===== src/rtl/conv_window_gen_pkg.sv =====
// Shared types and constants for the 3x3 convolution window generator.
package conv_pkg;

  localparam int unsigned WIN_K     = 3;
  localparam int unsigned WIN_WORDS = WIN_K * WIN_K;

  typedef enum logic [1:0] {
    StIdle,
    StRun,
    StDrain,
    StDone
  } win_state_t;

endpackage


===== src/rtl/conv_window_gen_if.sv =====
// Control, pixel-stream, line-buffer and window-stream signals of conv_window_gen.
interface conv_window_gen_if #(
  parameter int unsigned WIDTH = 64
);
  import conv_pkg::*;

  logic [7:0]                 cfg_cols;
  logic [7:0]                 cfg_rows;
  logic                       cfg_stride2;
  logic                       start;
  logic                       busy;
  logic                       done;
  logic                       in_valid;
  logic                       in_ready;
  logic [WIDTH-1:0]           in_pix;
  logic                       line_en;
  logic [7:0]                 line_depth;
  logic [WIDTH-1:0]           row1_pix;
  logic [WIDTH-1:0]           row2_pix;
  logic                       out_valid;
  logic                       out_ready;
  logic [WIN_WORDS*WIDTH-1:0] out_win;

  modport master (
    output cfg_cols, cfg_rows, cfg_stride2, start, in_valid, in_pix, row1_pix, row2_pix,
           out_ready,
    input  busy, done, in_ready, line_en, line_depth, out_valid, out_win
  );

  modport slave (
    input  cfg_cols, cfg_rows, cfg_stride2, start, in_valid, in_pix, row1_pix, row2_pix,
           out_ready,
    output busy, done, in_ready, line_en, line_depth, out_valid, out_win
  );

endinterface


===== src/rtl/conv_window_gen_pos_counter.sv =====
// Raster column/row position tracking with last-pixel and window-emit flags.
module win_pos_counter (
  input  logic       clk,
  input  logic       rst,
  input  logic       clear,
  input  logic       advance,
  input  logic [7:0] cols,
  input  logic [7:0] rows,
  input  logic       stride2,
  output logic       emit,
  output logic       last
);

  logic [7:0] col_q;
  logic [7:0] row_q;
  logic       col_wrap;

  assign col_wrap = (col_q == cols - 8'd1);
  assign last     = col_wrap && (row_q == rows - 8'd1);
  // Valid padding: a window is complete once two full rows and columns precede it.
  assign emit     = (row_q >= 8'd2) && (col_q >= 8'd2) &&
                    (!stride2 || (!row_q[0] && !col_q[0]));

  always_ff @(posedge clk) begin
    if (rst || clear) begin
      col_q <= 8'd0;
      row_q <= 8'd0;
    end else if (advance) begin
      if (col_wrap) begin
        col_q <= 8'd0;
        row_q <= row_q + 8'd1;
      end else begin
        col_q <= col_q + 8'd1;
      end
    end
  end

endmodule


===== src/rtl/conv_window_gen.sv =====
// Streaming 3x3 window generator fed by two row-delay line buffers.
module conv_window_gen
  import conv_pkg::*;
#(
  parameter int unsigned WIDTH    = 64,
  parameter int unsigned MAX_COLS = 128
) (
  input logic              clk,
  input logic              rst,
  conv_window_gen_if.slave bus
);

  win_state_t                 state;
  logic [7:0]                 cols_q;
  logic [7:0]                 rows_q;
  logic                       stride2_q;
  logic [WIDTH-1:0]           win_q [WIN_WORDS];
  logic [WIDTH-1:0]           win_d [WIN_WORDS];
  logic [WIN_WORDS*WIDTH-1:0] win_flat_d;
  logic                       advance;
  logic                       emit;
  logic                       last;
  logic                       cfg_ok;

  assign cfg_ok = (cols_q >= 8'd3) && (rows_q >= 8'd3) && ({24'd0, cols_q} <= MAX_COLS);

  assign bus.in_ready = (state == StRun) && cfg_ok && (!bus.out_valid || bus.out_ready);
  assign advance      = bus.in_valid && bus.in_ready;
  assign bus.line_en  = advance;

  win_pos_counter u_pos (
    .clk     (clk),
    .rst     (rst),
    .clear   (state == StIdle),
    .advance (advance),
    .cols    (cols_q),
    .rows    (rows_q),
    .stride2 (stride2_q),
    .emit    (emit),
    .last    (last)
  );

  // Row 0 (top) is the oldest row, so it comes from the deepest line buffer.
  always_comb begin
    for (int i = 0; i < WIN_K; i++) begin
      win_d[WIN_K*i]     = win_q[WIN_K*i + 1];
      win_d[WIN_K*i + 1] = win_q[WIN_K*i + 2];
      win_d[WIN_K*i + 2] = win_q[WIN_K*i + 2];
    end
    win_d[2] = bus.row2_pix;
    win_d[5] = bus.row1_pix;
    win_d[8] = bus.in_pix;
  end

  always_comb begin
    win_flat_d = '0;
    for (int k = 0; k < WIN_WORDS; k++) begin
      win_flat_d[k*WIDTH +: WIDTH] = win_d[k];
    end
  end

  always_ff @(posedge clk) begin
    if (rst) begin
      state          <= StIdle;
      cols_q         <= 8'd0;
      rows_q         <= 8'd0;
      stride2_q      <= 1'b0;
      bus.busy       <= 1'b0;
      bus.done       <= 1'b0;
      bus.out_valid  <= 1'b0;
      bus.out_win    <= '0;
      bus.line_depth <= 8'd0;
      for (int k = 0; k < WIN_WORDS; k++) begin
        win_q[k] <= '0;
      end
    end else begin
      bus.done <= 1'b0;
      if (advance) begin
        win_q <= win_d;
      end
      if (advance && emit) begin
        bus.out_valid <= 1'b1;
        bus.out_win   <= win_flat_d;
      end else if (bus.out_ready) begin
        bus.out_valid <= 1'b0;
      end

      unique case (state)
        StIdle: begin
          if (bus.start) begin
            cols_q         <= bus.cfg_cols;
            rows_q         <= bus.cfg_rows;
            stride2_q      <= bus.cfg_stride2;
            bus.line_depth <= bus.cfg_cols;
            bus.busy       <= 1'b1;
            state          <= StRun;
          end
        end
        StRun: begin
          if (!cfg_ok) begin
            bus.done <= 1'b1;
            bus.busy <= 1'b0;
            state    <= StDone;
          end else if (advance && last) begin
            state <= StDrain;
          end
        end
        StDrain: begin
          if (!bus.out_valid || bus.out_ready) begin
            bus.done <= 1'b1;
            bus.busy <= 1'b0;
            state    <= StDone;
          end
        end
        StDone:  state <= StIdle;
        default: state <= StIdle;
      endcase
    end
  end

endmodule


===== src/flat_wrapper.sv =====
// flat-port wrapper written by rule: the top's interface ports become plain ports
module conv_window_gen_flat import conv_pkg::*;
#(
  parameter int unsigned WIDTH    = 64,
  parameter int unsigned MAX_COLS = 128
)
  (clk, rst, bus_cfg_cols, bus_cfg_rows, bus_cfg_stride2, bus_start, bus_in_valid, bus_in_pix, bus_row1_pix, bus_row2_pix, bus_out_ready, bus_busy, bus_done, bus_in_ready, bus_line_en, bus_line_depth, bus_out_valid, bus_out_win);
  conv_window_gen_if #(.WIDTH(WIDTH)) bus_i ();
  input logic clk;
  input logic rst;
  input wire logic [$bits(bus_i.cfg_cols)-1:0] bus_cfg_cols;
  input wire logic [$bits(bus_i.cfg_rows)-1:0] bus_cfg_rows;
  input wire logic [$bits(bus_i.cfg_stride2)-1:0] bus_cfg_stride2;
  input wire logic [$bits(bus_i.start)-1:0] bus_start;
  input wire logic [$bits(bus_i.in_valid)-1:0] bus_in_valid;
  input wire logic [$bits(bus_i.in_pix)-1:0] bus_in_pix;
  input wire logic [$bits(bus_i.row1_pix)-1:0] bus_row1_pix;
  input wire logic [$bits(bus_i.row2_pix)-1:0] bus_row2_pix;
  input wire logic [$bits(bus_i.out_ready)-1:0] bus_out_ready;
  output wire logic [$bits(bus_i.busy)-1:0] bus_busy;
  output wire logic [$bits(bus_i.done)-1:0] bus_done;
  output wire logic [$bits(bus_i.in_ready)-1:0] bus_in_ready;
  output wire logic [$bits(bus_i.line_en)-1:0] bus_line_en;
  output wire logic [$bits(bus_i.line_depth)-1:0] bus_line_depth;
  output wire logic [$bits(bus_i.out_valid)-1:0] bus_out_valid;
  output wire logic [$bits(bus_i.out_win)-1:0] bus_out_win;
  assign bus_i.cfg_cols = bus_cfg_cols;
  assign bus_i.cfg_rows = bus_cfg_rows;
  assign bus_i.cfg_stride2 = bus_cfg_stride2;
  assign bus_i.start = bus_start;
  assign bus_i.in_valid = bus_in_valid;
  assign bus_i.in_pix = bus_in_pix;
  assign bus_i.row1_pix = bus_row1_pix;
  assign bus_i.row2_pix = bus_row2_pix;
  assign bus_i.out_ready = bus_out_ready;
  assign bus_busy = bus_i.busy;
  assign bus_done = bus_i.done;
  assign bus_in_ready = bus_i.in_ready;
  assign bus_line_en = bus_i.line_en;
  assign bus_line_depth = bus_i.line_depth;
  assign bus_out_valid = bus_i.out_valid;
  assign bus_out_win = bus_i.out_win;
  conv_window_gen #(.WIDTH(WIDTH), .MAX_COLS(MAX_COLS)) u_core (.clk(clk), .rst(rst), .bus(bus_i));
endmodule

===== config.mk =====
export PLATFORM = ihp-sg13g2
export DESIGN_NAME = conv_window_gen_flat
export DESIGN_NICKNAME = d
export VERILOG_FILES = /design/src/rtl/conv_window_gen_pkg.sv /design/src/rtl/conv_window_gen_if.sv /design/src/rtl/conv_window_gen_pos_counter.sv /design/src/rtl/conv_window_gen.sv /design/src/flat_wrapper.sv
export SDC_FILE = /design/constraint.sdc
export NUM_CORES = 2
export LEC_CHECK = 0
export ABC_AREA = 1
export BUFFER_PORTS_ARGS = -buffer_cell sg13g2_buf_2
export CAP_MARGIN = 20
export CORE_ASPECT_RATIO = 1.1
export CORE_MARGIN = 20
export CORE_UTILIZATION = 35
export CTS_BUF_LIST = sg13g2_buf_4
export CTS_CLUSTER_DIAMETER = 100
export CTS_CLUSTER_SIZE = 5
export DETAILED_ROUTE_END_ITERATION = 8
export GPL_ROUTABILITY_DRIVEN = 1
export PLACE_DENSITY_LB_ADDON = 0.3
export SYNTH_ARGS = -nofsm -noshare
export SYNTH_HDL_FRONTEND = slang
export SYNTH_HIERARCHICAL = 1
export SYNTH_SLANG_ARGS = --single-unit

===== constraint.sdc =====
create_clock -name clk -period 1.75 [get_ports clk]
set_input_delay 0.175 -clock clk [delete_from_list [all_inputs] [get_ports clk]]
set_output_delay 0.175 -clock clk [all_outputs]
set_load 0.05 [all_outputs]

==> flow_summary.toml <==
[status]
status = "finished, violations left"
violations = "max-fanout violations, negative setup slack"

[cells_and_area]
synthToLayoutAreaGrowth_pct = 38.60
layout.nets = 7500
most-common-layout-cells = "998 x tiehi, 988 x dfrbpq_1, 893 x buf_2"
finalInstanceArea_um2 = 116800
drive_gt1_share_pct = 34.53
final_common_cell = "tiehi"
antennaDiodeCount = 0

[synthesis]
yosysTopAreaCellShare_pct = 58.00
syn_area_um2 = 84290
yosysUniqueCellTypes = 28
synth-simple-area-share_pct = 24.23
synth_comb_area_leader = "simple AND/OR/NAND/NOR gates"
synth_compound_area_share_pct = 8.810
yosys.area_share.xor_xnor_pct = 0.4133
yosysTopAreaCell = "dfrbpq_1"
ys_ff_latch = 998
yosysSeqAreaShare_pct = 58.00
syn_inst = 4337
ys_warn_count = 5
syn_area_per_cell_um2 = 19.44
synth_area_leaders = "dfrbpq_1 58%, nor3_2 10%, nor2_1 6.5%, nor2_2 5.6%, a21oi_1 4.4%"
muxShareOfSynthArea_pct = 0

[sta]
maxSlewHeadroom_pct = 88.71
finClkSkew_ns = 0.04556
drv_fanout = 1
worstMarginPinSlew_ns = 0.2830
setup_violations = 135
slew_viol_final = 0
layout_setup_ws_ns = -0.2043
hold_viol = 0
rsz0062_at_grt = "true"
fin_crit_ns = 1.954
fin_crit_sh_pct = 111.7
fmax_mhz = 511.7

[floorplan]
io_pins = 803
start_util_pct = 35.33
tap_cells = 0
row_count = 135
core_area_um2 = 238600
die_w_um = 507.9
dieArea_um2 = 281700
die_h_um = 554.7

[placement]
dpl.hpwl_um = 165200
gp_congestion = 0.6147
post-place-ws_ns = -0.2563
placedInstanceArea_um2 = 100300
portBuffers = 802

[run]
drv_cap = 0

[detailed_routing]
ant_nets = 0
viasPerCell = 5.272
drc = 0
wl_per_cell_um = 30.02
wl_metal4_um = 5306
drt_first_pass_iters = 5
dr_wl_metal3_um = 99920
vias = 38550
routed_wl_um = 219600
drtIter0Drc = 1929
drt-metal2-wl_um = 114300

[global_route]
grt_use_total_pct = 9.452
grt_max_degree = 17
grt_pass1_vias = 39550
antenna_found_initial = 1
grt_pass1_wl_um = 307500
grt-ovfl-total = 0

[critical_path]
cp-end-kind = "output pin"
criticalPathCategory = "flop to output pin"
cp_max_fo = 2
cp.required_ns = 1.57
cp-start-kind = "flop"
cp.arrival_ns = 1.78

[power_and_ir_drop]
cellPowerDensity_nw_per_um2 = 423.3
p_leak_nw = 8475
power.total_mw = 49.45
ir_drop_mv = 10.78

[clock_tree]
cts_tree = "built"
htree_levels = 5
path_clk_slew_ns = 0.05
insertion_delay_ns = 0.71
root_buffer = "buf_4"
cts_num_sinks = 998
cts.path.max_buffers = 4
cts_buffers = 250

[min_path]
hold_class = "primary input to flop"
==> worst paths after layout <==
kind / slack, ns / to / startpoint / depth (start not counted)
setup / recovery: -0.20 / bus_line_en / u_core/cols_q[4] / 12
hold / removal: 0.13 / u_core/win_d[282] / bus_row1_pix[26] / 4
setup reg to reg: -0.11 / u_core/win_d[567] / u_core/cols_q[4] / 16
hold reg to reg: 0.29 / u_core/bus.out_win[101] / u_core/win_d[485] / 2
==> timing repair <==
item                                    in CTS  in global routing
hold endpoints to repair                   450                139
resized for setup                          223                222
setup buffers                               29                 34
endpoints found under the setup margin     934                939
pin swaps                                   28                 94
hold buffers                               408                105
==> kinds of logic (layout without fill, tap and decap cells) <==
family / after synthesis / in the layout
AND/OR/NAND/NOR: 1892 / 1892
flip-flops: 998 / 998
AO/OA/AOI/OAI: 818 / 818
buffers and inverters: 603 / 2583
XOR/XNOR: 24 / 24
other: 2 / 998
==> stage by stage <==
stage	instances	TNS (ns)	utilization, %	hold WS, ns
finish	7313	-4.299	48.97	0.1263
global route	7313	-93.05	48.97	-0.005410
CTS	7175	-10.13	47.31	0.0002832
detailed placement	6462	-95.86	42.04	0.2900
global placement	6459	-57.14	42.04	0.2871
floorplan	5333	0	-	0.2665
==> synthesized netlist by cell type, drive strengths merged <==
cell type	instances
a221oi	1
dfrbpq	998
tiehi	2
nand2	60
nor2	1196
nor4	2
xnor2	18
a21oi	411
xor2	6
nand4	6
nand2b	5
nand3	21
inv	270
buf	333
nand3b	1
and2	2
nor2b	9
nor3	590
o21ai	406
==> report_power, final <==
part	total [mW]	switching, mW	internal (mW)
Clock	11.3	5.85	5.46
Sequential	33.4	0.653	32.8
Combinational	4.72	2.65	2.08
==> registers in the layout, indices dropped and copies added (netlist names) <==
register and cells:
u_core/win_d 384, u_core/u_pos/row_q 8, u_core/bus.done 1, u_core/rows_q 8, u_core/state 2, u_core/cols_q 8, u_core/bus.busy 1, u_core/bus.out_win 576
u_core/bus.out_valid 1, u_core/stride2_q 1, u_core/u_pos/col_q 8
==> per-layer routing <==
layer	track usage [%]	up-vias	share of wire [%]
Metal1	-	20040	-
Metal2	22.15	17790	52
Metal3	16.00	727	46
Metal4	0.1882	4	2.4
Metal5	0	-	0.0041
==> worst max-delay path, cell delays in order, from the launching register on <==
cell and delay [ns]:
dfrbpq_2 0.19, nor2_2 0.07, nand2_2 0.07, nor2_2 0.07, nor2_2 0.05, nor3_2 0.09
nand3_1 0.11, buf_4 0.10, buf_8 0.08, buf_16 0.07, inv_8 0.03, buf_16 0.06
buf_16 0.07
==> layout make-up <==
type                            instances  area, µm²
Fill cell                           13340     121800
Sequential cell                       998      48910
Multi-Input combinational cell       2734      28670
Timing Repair Buffer                 2034      26620
Inverter                              270       1504
Tie cell                              998       7243
Clock inverter                         20      116.1
Clock buffer                          259       3759
(Power assumes the default switching activity.)
